==> config.mk <==
export PLATFORM = asap7
export DESIGN_NAME = wb_packer_flat
export DESIGN_NICKNAME = d
export VERILOG_FILES = /design/src/rtl/wb_packer_if.sv /design/src/rtl/wb_packer.sv /design/src/flat_wrapper.sv
export SDC_FILE = /design/constraint.sdc
export NUM_CORES = 1
export LEC_CHECK = 0
export ABC_AREA = 1
export BUFFER_PORTS_ARGS = -buffer_cell BUFx2_ASAP7_75t_R
export CORE_ASPECT_RATIO = 0.7
export CORE_MARGIN = 1.5
export CORE_UTILIZATION = 60
export CORNER = BC
export DETAILED_ROUTE_END_ITERATION = 7
export MAX_ROUTING_LAYER = M5
export PLACE_DENSITY = 0.77
export REMOVE_ABC_BUFFERS = 1
export SLEW_MARGIN = 10
export SYNTH_ARGS = -nofsm -noshare
export SYNTH_HDL_FRONTEND = slang
export SYNTH_SLANG_ARGS = --single-unit
==> constraint.sdc <==
# times in ps, capacitances in fF
create_clock -name clk -period 1000 [get_ports clk]
set_clock_uncertainty 10 [all_clocks]
set_input_delay 150 -clock clk [delete_from_list [all_inputs] [get_ports clk]]
set_output_delay 150 -clock clk [all_outputs]
set_load 2 [all_outputs]
==> src/rtl/wb_packer_if.sv <==
// Stream bundle between the compute engine, the write-back packer and the DMA.
// The packer sits on the slave side; the engine/DMA environment is the master.
interface wb_packer_if #(
  parameter int BURST_LEN = 8,
  parameter int ADDR_W    = 10
);
  logic                   in_valid;
  logic [15:0]            in_data;
  logic                   flush;
  logic                   o_valid;
  logic                   o_ready;
  logic [16*BURST_LEN-1:0] o_data;
  logic [ADDR_W-1:0]      o_addr;
  logic [BURST_LEN-1:0]   o_mask;

  modport master (
    output in_valid, in_data, flush, o_ready,
    input  o_valid, o_data, o_addr, o_mask
  );

  modport slave (
    input  in_valid, in_data, flush, o_ready,
    output o_valid, o_data, o_addr, o_mask
  );
endinterface

==> src/rtl/wb_packer.sv <==
// Packs the engine's serial FP16 result stream into BURST_LEN-lane RAM words and queues
// them with write addresses for the DMA; the small FIFO isolates the non-stallable engine.
module wb_packer #(
  parameter int BURST_LEN = 8,
  parameter int ADDR_W    = 10,
  parameter int DEPTH     = 4
) (
  input  logic              clk,
  input  logic              rst,
  input  logic              clear,
  input  logic [ADDR_W-1:0] base_addr,
  wb_packer_if.slave        bus,
  output logic              overflow,
  output logic              done,
  output logic [15:0]       word_count
);
  localparam int LANE_W = (BURST_LEN > 1) ? $clog2(BURST_LEN) : 1;
  localparam int PTR_W  = (DEPTH > 1) ? $clog2(DEPTH) : 1;
  localparam int CNT_W  = PTR_W + 1;
  localparam int DATA_W = 16 * BURST_LEN;
  localparam logic [LANE_W-1:0] LAST_LANE = LANE_W'(BURST_LEN - 1);

  typedef enum logic [1:0] {
    IDLE,
    PACK,
    DRAIN
  } state_t;

  state_t state, state_next;

  logic [LANE_W-1:0]    lane;
  logic [DATA_W-1:0]    pack_data, merged_data, stage_data;
  logic [BURST_LEN-1:0] pack_mask, merged_mask, stage_mask;
  logic                 stage_valid, stage_flush;
  logic                 beat, complete, flush_take, load_stage;

  logic [DATA_W-1:0]    mem_data [DEPTH];
  logic [ADDR_W-1:0]    mem_addr [DEPTH];
  logic [BURST_LEN-1:0] mem_mask [DEPTH];
  logic [PTR_W-1:0]     rd_ptr, wr_ptr;
  logic [CNT_W-1:0]     count;
  logic [ADDR_W-1:0]    addr;
  logic                 fifo_empty, fifo_full, pop, push_ok;

  // Merge the current beat into a copy of the pack register so flush sees the beat first.
  always_comb begin
    merged_data = pack_data;
    merged_mask = pack_mask;
    for (int i = 0; i < BURST_LEN; i++) begin
      if (beat && lane == LANE_W'(i)) begin
        merged_data[i*16 +: 16] = bus.in_data;
        merged_mask[i]          = 1'b1;
      end
    end
  end

  assign beat       = bus.in_valid;
  assign complete   = beat && (lane == LAST_LANE);
  assign flush_take = bus.flush && (state != DRAIN);
  assign load_stage = complete || (flush_take && (|merged_mask));

  assign fifo_empty = (count == '0);
  assign fifo_full  = (count == CNT_W'(DEPTH));
  assign pop        = bus.o_valid && bus.o_ready;
  assign push_ok    = stage_valid && (!fifo_full || pop);

  assign bus.o_valid = !fifo_empty;
  assign bus.o_data  = fifo_empty ? '0 : mem_data[rd_ptr];
  assign bus.o_addr  = fifo_empty ? '0 : mem_addr[rd_ptr];
  assign bus.o_mask  = fifo_empty ? '0 : mem_mask[rd_ptr];

  // A finished word moves to the stage register so the next beat can start lane 0 at once.
  always_ff @(posedge clk or posedge rst) begin
    if (rst) begin
      lane        <= '0;
      pack_data   <= '0;
      pack_mask   <= '0;
      stage_valid <= 1'b0;
      stage_flush <= 1'b0;
      stage_data  <= '0;
      stage_mask  <= '0;
    end else if (clear) begin
      lane        <= '0;
      pack_data   <= '0;
      pack_mask   <= '0;
      stage_valid <= 1'b0;
      stage_flush <= 1'b0;
    end else begin
      stage_valid <= load_stage;
      stage_flush <= load_stage && flush_take;
      if (load_stage) begin
        stage_data <= merged_data;
        stage_mask <= merged_mask;
        lane       <= '0;
        pack_data  <= '0;
        pack_mask  <= '0;
      end else if (beat) begin
        lane      <= lane + LANE_W'(1);
        pack_data <= merged_data;
        pack_mask <= merged_mask;
      end
    end
  end

  always_ff @(posedge clk) begin
    if (push_ok && !clear) begin
      mem_data[wr_ptr] <= stage_data;
      mem_addr[wr_ptr] <= addr;
      mem_mask[wr_ptr] <= stage_mask;
    end
  end

  // The address advances even for a dropped word so later words land where they belong.
  always_ff @(posedge clk or posedge rst) begin
    if (rst) begin
      rd_ptr     <= '0;
      wr_ptr     <= '0;
      count      <= '0;
      addr       <= '0;
      overflow   <= 1'b0;
      word_count <= '0;
    end else if (clear) begin
      rd_ptr     <= '0;
      wr_ptr     <= '0;
      count      <= '0;
      addr       <= base_addr;
      overflow   <= 1'b0;
      word_count <= '0;
    end else begin
      if (push_ok) begin
        wr_ptr <= wr_ptr + PTR_W'(1);
      end
      if (pop) begin
        rd_ptr <= rd_ptr + PTR_W'(1);
      end
      case ({push_ok, pop})
        2'b10:   count <= count + CNT_W'(1);
        2'b01:   count <= count - CNT_W'(1);
        default: count <= count;
      endcase
      if (stage_valid) begin
        addr <= addr + ADDR_W'(1);
        if (!push_ok) begin
          overflow <= 1'b1;
        end
      end
      if (push_ok && word_count != 16'hFFFF) begin
        word_count <= word_count + 16'd1;
      end
    end
  end

  always_ff @(posedge clk or posedge rst) begin
    if (rst) begin
      state <= IDLE;
    end else if (clear) begin
      state <= IDLE;
    end else begin
      state <= state_next;
    end
  end

  // Only the word staged by the flush itself holds off done; stray DRAIN beats do not.
  always_comb begin
    state_next = state;
    done       = 1'b0;
    case (state)
      IDLE: begin
        if (bus.flush) begin
          state_next = DRAIN;
        end else if (bus.in_valid) begin
          state_next = PACK;
        end
      end
      PACK: begin
        if (bus.flush) begin
          state_next = DRAIN;
        end
      end
      DRAIN: begin
        if (fifo_empty && !(stage_valid && stage_flush)) begin
          done       = 1'b1;
          state_next = IDLE;
        end
      end
      default: state_next = IDLE;
    endcase
  end
endmodule

==> src/flat_wrapper.sv <==
// flat-port wrapper written by rule: the top's interface ports become plain ports
module wb_packer_flat 
#(
  parameter int BURST_LEN = 8,
  parameter int ADDR_W    = 10,
  parameter int DEPTH     = 4
)
  (clk, rst, clear, base_addr, overflow, done, word_count, bus_in_valid, bus_in_data, bus_flush, bus_o_ready, bus_o_valid, bus_o_data, bus_o_addr, bus_o_mask);
  wb_packer_if #(.BURST_LEN(BURST_LEN), .ADDR_W(ADDR_W)) bus_i ();
  input  logic clk;
  input  logic rst;
  input  logic clear;
  input  logic [ADDR_W-1:0] base_addr;
  output logic overflow;
  output logic done;
  output logic [15:0] word_count;
  input wire logic [$bits(bus_i.in_valid)-1:0] bus_in_valid;
  input wire logic [$bits(bus_i.in_data)-1:0] bus_in_data;
  input wire logic [$bits(bus_i.flush)-1:0] bus_flush;
  input wire logic [$bits(bus_i.o_ready)-1:0] bus_o_ready;
  output wire logic [$bits(bus_i.o_valid)-1:0] bus_o_valid;
  output wire logic [$bits(bus_i.o_data)-1:0] bus_o_data;
  output wire logic [$bits(bus_i.o_addr)-1:0] bus_o_addr;
  output wire logic [$bits(bus_i.o_mask)-1:0] bus_o_mask;
  assign bus_i.in_valid = bus_in_valid;
  assign bus_i.in_data = bus_in_data;
  assign bus_i.flush = bus_flush;
  assign bus_i.o_ready = bus_o_ready;
  assign bus_o_valid = bus_i.o_valid;
  assign bus_o_data = bus_i.o_data;
  assign bus_o_addr = bus_i.o_addr;
  assign bus_o_mask = bus_i.o_mask;
  wb_packer #(.BURST_LEN(BURST_LEN), .ADDR_W(ADDR_W), .DEPTH(DEPTH)) u_core (.clk(clk), .rst(rst), .clear(clear), .base_addr(base_addr), .bus(bus_i), .overflow(overflow), .done(done), .word_count(word_count));
endmodule
==> flow_summary.yaml, run 1 <==
power:
  fin_total_pwr_mw: 4.822
  p_per_area_nw_per_um2: 7511
  ir_worst_vdd_uv: 4319
  p_leak_nw: 346.6
detailed_routing:
  drt-m2-wl_mm: 4.868
  wire_per_inst_um: 2.363
  routed-wl-m3_mm: 5.543
  drtAntennaViolNets: 0
  top_layer: "M5"
  vias_per_cell: 7.801
  num_vias: 39455
  drt-initial-drc-count: 865
  wirelength_mm: 11.95
  dr_wl_m4_mm: 1.233
  drc: 0
  first_pass_iters: 4
finish:
  drive_gt1_frac: 0.2140
  fin_area_um2: 641.9
  fill_cells: 5313
  stdcell_count: 5058
  seqCellArea_um2: 288.9
  antenna_cells: 0
  multiInputGateArea_um2: 279.5
  area_growth_pct: 5.129
  nets: 4811
  utilization: 0.6373
critical_path:
  endpoint_kind: "output pin"
  worstSetupPathType: "reg2out"
  cp.required_ps: 840
  worstSetupStartpoint: "u_core.rd_ptr[0]"
  cp_data_arrival_time_ps: 451
  crit_path_start_kind: "flop"
  critPathMaxFanout: 131
  r2r-start: "u_core.lane[0]"
  reg2reg_slack_ps: 462
min_path:
  hp-start: "u_core.word_count[14]"
  hp-class: "reg2reg"
yosys:
  synth_top_area_cell: "DFFHQNx1"
  synth_cell_types: 33
  synth.area.top_cells: "DFFHQNx1 (28%), DFFASRHQNx1 (19%), NAND2x1 (13%)"
  syn_area_um2: 610.6
  synthCells: 4525
  synth.avg_cell_area_um2: 0.1349
  ys_seq_area_frac: 0.4732
  synth-seq-cells: 897
  synth_top_area_share: 0.2789
  yosys_warnings: 1
grt:
  grt_pass1_vias: 35102
  grt-ovfl-total: 0
  grt_max_degree: 132
  grt_pass1_wl_mm: 18.78
  grt_use_total: 0.1491
clock_network:
  holdBufCountCts: 0
  htreeDepth: 2
  cts-resized-gates: 0
  tritoncts: "built"
  insertion_delay_ps: 80
  path_clk_slew_ps: 17
  postCtsSetupBuffers: 0
  root_buffer: "BUFx8"
  clkSinkCount: 897
  cts_buffer_depth: 3
  cts_made_buffers: 43
placement:
  place_area_um2: 624.0
  gp_congestion: 0.6227
  dp_cells: 4979
  dp_hpwl_mm: 7.362
  port_buffers: 196
  dp_slack_ps: 461.0
timing:
  holdWs_ps: 31.43
  min_period_ps: 610.5
  fin_tns_setup_ps: 0
  maxSlewHeadroom: -0.06042
  setup_viol: 0
  worstMarginPinSlew_ps: 339.3
  period_share: 0.6105
  grt_setup_unrepaired: "no"
  hold_violations: 0
  fmax_mhz: 1638
  fin_ws_ps: 389.5
  slew_violations: 51
floorplanning:
  die_x_um: 41.13
  initial_core_util: 0.6062
  rows: 98
  coreArea_um2: 1007
  dieArea_um2: 1221
  die_h_um: 29.69
  ios: 197
run_status:
  violations: "max-slew violations"
  status: "complete, but fails checks"
flow_run:
  maxCapViolations: 0
cells in the final DEF, fill, tap and decap left out, drive strengths merged:
master | Yosys | layout
XNOR2 | 1 | 1
AO22 | 2 | 2
DFFASRHQN | 313 | 313
AO221 | 2 | 2
AOI221 | 1 | 1
BUF | 344 | 299
OAI21 | 166 | 166
AND3 | 11 | 11
TIEHI | 1 | 313
AOI22 | 2 | 2
OA21 | 670 | 670
OR4 | 3 | 3
INV | 346 | 366
NAND3 | 8 | 8
AND2 | 6 | 6
XOR2 | 13 | 13
OR5 | 1 | 1
AO21 | 726 | 726
AOI21 | 166 | 166
NOR2 | 230 | 230
DFFHQN | 584 | 584
OR3 | 2 | 2
OA211 | 1 | 1
NAND2 | 921 | 921
NOR3 | 4 | 4
AO32 | 1 | 1
synthesized netlist by cell type:
cell type	number
AOI22x1	2
DFFHQNx1	584
TIEHIx1	1
BUFx4f	6
XOR2x2	13
OR3x1	2
OA211x2	1
NOR2x2	4
NOR3x1	4
INVx1	341
NAND2x1	918
AO21x1	726
AO22x1	2
BUFx4	1
OA21x2	670
OR4x1	3
BUFx6f	17
XNOR2x2	1
AND2x2	6
NAND2x2	3
DFFASRHQNx1	313
BUFx3	38
INVx2	5
NOR2x1	226
BUFx2	282
AND3x1	11
AO221x1	2
NAND3x1	8
AO32x1	1
OAI21x1	166
OR5x1	1
AOI221x1	1
AOI21x1	166
where the power goes:
| group | internal [mW] | total, mW | switching (mW) |
|---|---|---|---|
| clock | 0.459 | 0.934 | 0.475 |
| combinational | 0.989 | 1.96 | 0.966 |
| sequential | 1.72 | 1.93 | 0.213 |
| total | 3.17 | 4.82 | 1.65 |
registers in the layout, summed over array words and instances (netlist names):
| signal | cells |
|---|---|
| u_core.mem_data | 512 |
| u_core.pack_data | 128 |
| u_core.stage_data | 128 |
| u_core.mem_addr | 40 |
| u_core.mem_mask | 32 |
| u_core.word_count | 16 |
| u_core.addr | 10 |
| u_core.pack_mask | 8 |
| u_core.stage_mask | 8 |
| u_core.count | 3 |
| u_core.lane | 3 |
| u_core.rd_ptr | 2 |
| u_core.state | 2 |
| u_core.wr_ptr | 2 |
| u_core.overflow | 1 |
| u_core.stage_flush | 1 |
| u_core.stage_valid | 1 |
final timing paths:
| kind | end | cells past startpoint |
|---|---|---|
| hold / removal | u_core.word_count[14] | 1 |
| setup / recovery | bus_o_data[11] | 6 |
| min in group asynchronous | u_core.word_count[6] | 2 |
| hold reg to reg | u_core.word_count[14] | 1 |
| setup reg to reg | u_core.stage_data[58] | 9 |
| max in group asynchronous | u_core.pack_data[36] | 4 |
area by class of cell:
class	instances	area share
clock buffers	58	0.02483
clock inverters	20	0.002567
inverters	346	0.02383
multi-input cells	2937	0.4354
flip-flops and latches	897	0.4501
well taps	246	0.01117
tie cells	313	0.02133
repair buffers	241	0.03073
logic make-up after synthesis:
kind of cell / after synthesis / synth area share
other cells: 1 / 0.00007163
compound gates: 1737 / 0.2815
buf+inv: 690 / 0.06939
xor+xnor: 14 / 0.003677
flops: 897 / 0.4732
simple gates: 1186 / 0.1721
metal layers:
metal	vias to the layer above	track usage
M1	14894	-
M2	22076	0.3036
M3	2246	0.2193
M4	239	0.01930
M5	0	0.02021
M6	0	-
M7	-	-
critical path: stages, from the launching register on:
cell	delay [ps]
DFFASRHQNx1	52
BUFx6f	41
BUFx3	88
AO21x1	32
AO21x1	18
AOI21x1	10
BUFx2	22
Note: power is estimated with default switching activity, not from simulation.
==> run 2: changes to the inputs <==
--- a/config.mk
+++ b/config.mk
@@ -9,11 +9,11 @@
 export BUFFER_PORTS_ARGS = -buffer_cell BUFx2_ASAP7_75t_R
 export CORE_ASPECT_RATIO = 0.7
 export CORE_MARGIN = 1.5
-export CORE_UTILIZATION = 60
+export CORE_UTILIZATION = 56
 export CORNER = BC
 export DETAILED_ROUTE_END_ITERATION = 7
 export MAX_ROUTING_LAYER = M5
-export PLACE_DENSITY = 0.77
+export PLACE_DENSITY = 0.75
 export REMOVE_ABC_BUFFERS = 1
 export SLEW_MARGIN = 10
 export SYNTH_ARGS = -nofsm -noshare
==> constraint.sdc (replaced) <==
# times in ps, capacitances in fF
create_clock -name clk -period 500 [get_ports clk]
set_clock_uncertainty 10 [all_clocks]
set_input_delay 75 -clock clk [delete_from_list [all_inputs] [get_ports clk]]
set_output_delay 75 -clock clk [all_outputs]
set_load 2 [all_outputs]
==> flow_summary.yaml, run 2 (synthesis results as in run 1) <==
run_status:
  status: "completed"
finish:
  nets: 4884
  final_cell_mix: "NAND2x1 (916), AO21x1 (726), OA21x2 (670)"
  stdcell_count: 5137
  area_growth_pct: 6.459
  drive_gt1_frac: 0.2254
  top_register: "u_core.mem_data"
  layout_commonest_cell: "NAND2x1"
  utilization: 0.6047
  top_regs: "u_core.mem_data (512), u_core.pack_data (128), u_core.stage_data (128)"
  antenna_cells: 0
  largest_reg_flops: 512
  fill_cells: 5605
  fin_area_um2: 650.0
timing:
  period_share: 0.9184
  slew_violations: 0
  maxSlewHeadroom: 0.04993
  fin_tns_setup_ps: 0
  hold_violations: 0
  setup_viol: 0
  grt_setup_unrepaired: "no"
  holdWs_ps: 13.61
  worstMarginPinSlew_ps: 304.0
  fmax_mhz: 2178
  fin_ws_ps: 40.78
  min_period_ps: 459.2
grt:
  grt_max_degree: 121
  grt_pass1_wl_mm: 19.23
  grt_use_total: 0.1459
  grt_pass1_vias: 35470
  grt-ovfl-total: 0
detailed_routing:
  wirelength_mm: 12.35
  drtAntennaViolNets: 0
  drc: 0
  first_pass_iters: 4
  num_vias: 39893
  vias_per_cell: 7.766
  wire_per_inst_um: 2.404
  drt-initial-drc-count: 874
floorplanning:
  rows: 101
  die_h_um: 30.63
  coreArea_um2: 1075
  die_x_um: 42.47
  initial_core_util: 0.5680
  ios: 197
  dieArea_um2: 1301
power:
  p_sw_frac: 0.3436
  p_per_area_nw_per_um2: 14830
  fin_total_pwr_mw: 9.638
  pwr-share-seq: 0.401
  p_leak_nw: 357.1
  ir_worst_vdd_uv: 6097
  internal_power_mw: 6.326
  p_switching_mw: 3.312
  comb_power_share: 0.403
  p_clk_frac: 0.196
critical_path:
  cp.required_ps: 415
  cp_data_arrival_time_ps: 374
  reg2reg_depth: 10
  path_common_cell: "AO21x1"
  reg2reg_slack_ps: 121
  r2r-end: "u_core.pack_data[14]"
  crit_path_start_kind: "flop"
  r2r-start: "u_core.lane[0]"
  crit_path_cell_trace: "BUFx6f -> BUFx16f -> AO21x1 -> AO21x1 -> AOI21x1 -> BUFx2"
  endpoint_kind: "output pin"
  max_stage_delay_ps: 61
  worstSetupPathType: "reg2out"
  critPathSlowestCell: "DFFASRHQNx1"
  critPathMaxFanout: 86
  cpLargestDelayFamily: "buffers and inverters"
  path_buf_inv: 3
placement:
  gp_congestion: 0.6365
  dp_cells: 5049
  dp_slack_ps: 113.2
  dp_hpwl_mm: 7.954
  port_buffers: 196
  place_area_um2: 631.0
min_path:
  hp-start: "base_addr[7]"
  hold-path-endpoint: "u_core.addr[7]"
  hp-class: "in2reg"
  hold_path_depth: 3
clock_network:
  htreeDepth: 2
  path_clk_slew_ps: 15
  cts_buffer_depth: 3
  root_buffer: "BUFx8"
  cts-resized-gates: 0
  clkSinkCount: 897
  tritoncts: "built"
  cts_made_buffers: 43
  postCtsSetupBuffers: 0
  insertion_delay_ps: 77
flow_run:
  maxCapViolations: 0
## run 2: repair_timing
| action | in CTS | in global routing |
|---|---|---|
| endpoints found under the setup margin | 0 | 0 |
| hold endpoints to repair | 16 | 0 |
| hold buffers | 10 | 0 |
## run 2: worst max path at each step
stage | cells past startpoint | slack [ps] | to | from
2_1_floorplan | 4 | -1566 | bus_o_addr[0] | u_core.rd_ptr[0]
3_5_place_dp | 6 | 113 | u_core.pack_data[93] | clear
3_3_place_gp | 6 | 123 | u_core.word_count[10] | clear
5_1_grt | 6 | 42 | bus_o_data[53] | u_core.rd_ptr[0]
6_report | 6 | 41 | bus_o_data[0] | u_core.rd_ptr[0]
4_1_cts | 6 | 82 | bus_o_data[23] | u_core.rd_ptr[0]
## run 2: cell type report
type                       count  area (um2)  area share
sequential                   897       288.9      0.4445
tie                          313       13.69     0.02106
clock buffer                  65       16.90     0.02600
timing repair buffer         314       27.25     0.04192
inverter                     346       15.29     0.02353
clock inverter                12       1.079    0.001660
tap                          253       7.377     0.01135
multi-input combinational   2937       279.5      0.4300
## run 2: metal layers
| metal | GRT usage | vias up | wire, um |
|---|---|---|---|
| M1 | - | 15039 | - |
| M2 | 0.2889 | 22424 | 5051 |
| M3 | 0.2210 | 2211 | 5801 |
| M4 | 0.02013 | 219 | 1184 |
| M5 | 0.01800 | 0 | 310 |
| M6 | - | 0 | 0 |
| M7 | - | - | 0 |
## run 2: worst reg2reg max path, delay by kind of cell, from the launching register on
family | cells | stage delay, ps
compound gates | 2 | 45
simple gates | 6 | 194
flops | 1 | 74
buf+inv | 2 | 47
## run 2: power by group through the flow
stage	logic [mW]	registers, mW	clock network, mW
after floorplan	3.36	3.94	0
after global placement	3.88	3.94	0
after detailed placement	3.89	3.94	0
after CTS	3.91	3.87	1.90
after global routing	4.08	3.90	1.97
final	3.88	3.87	1.89
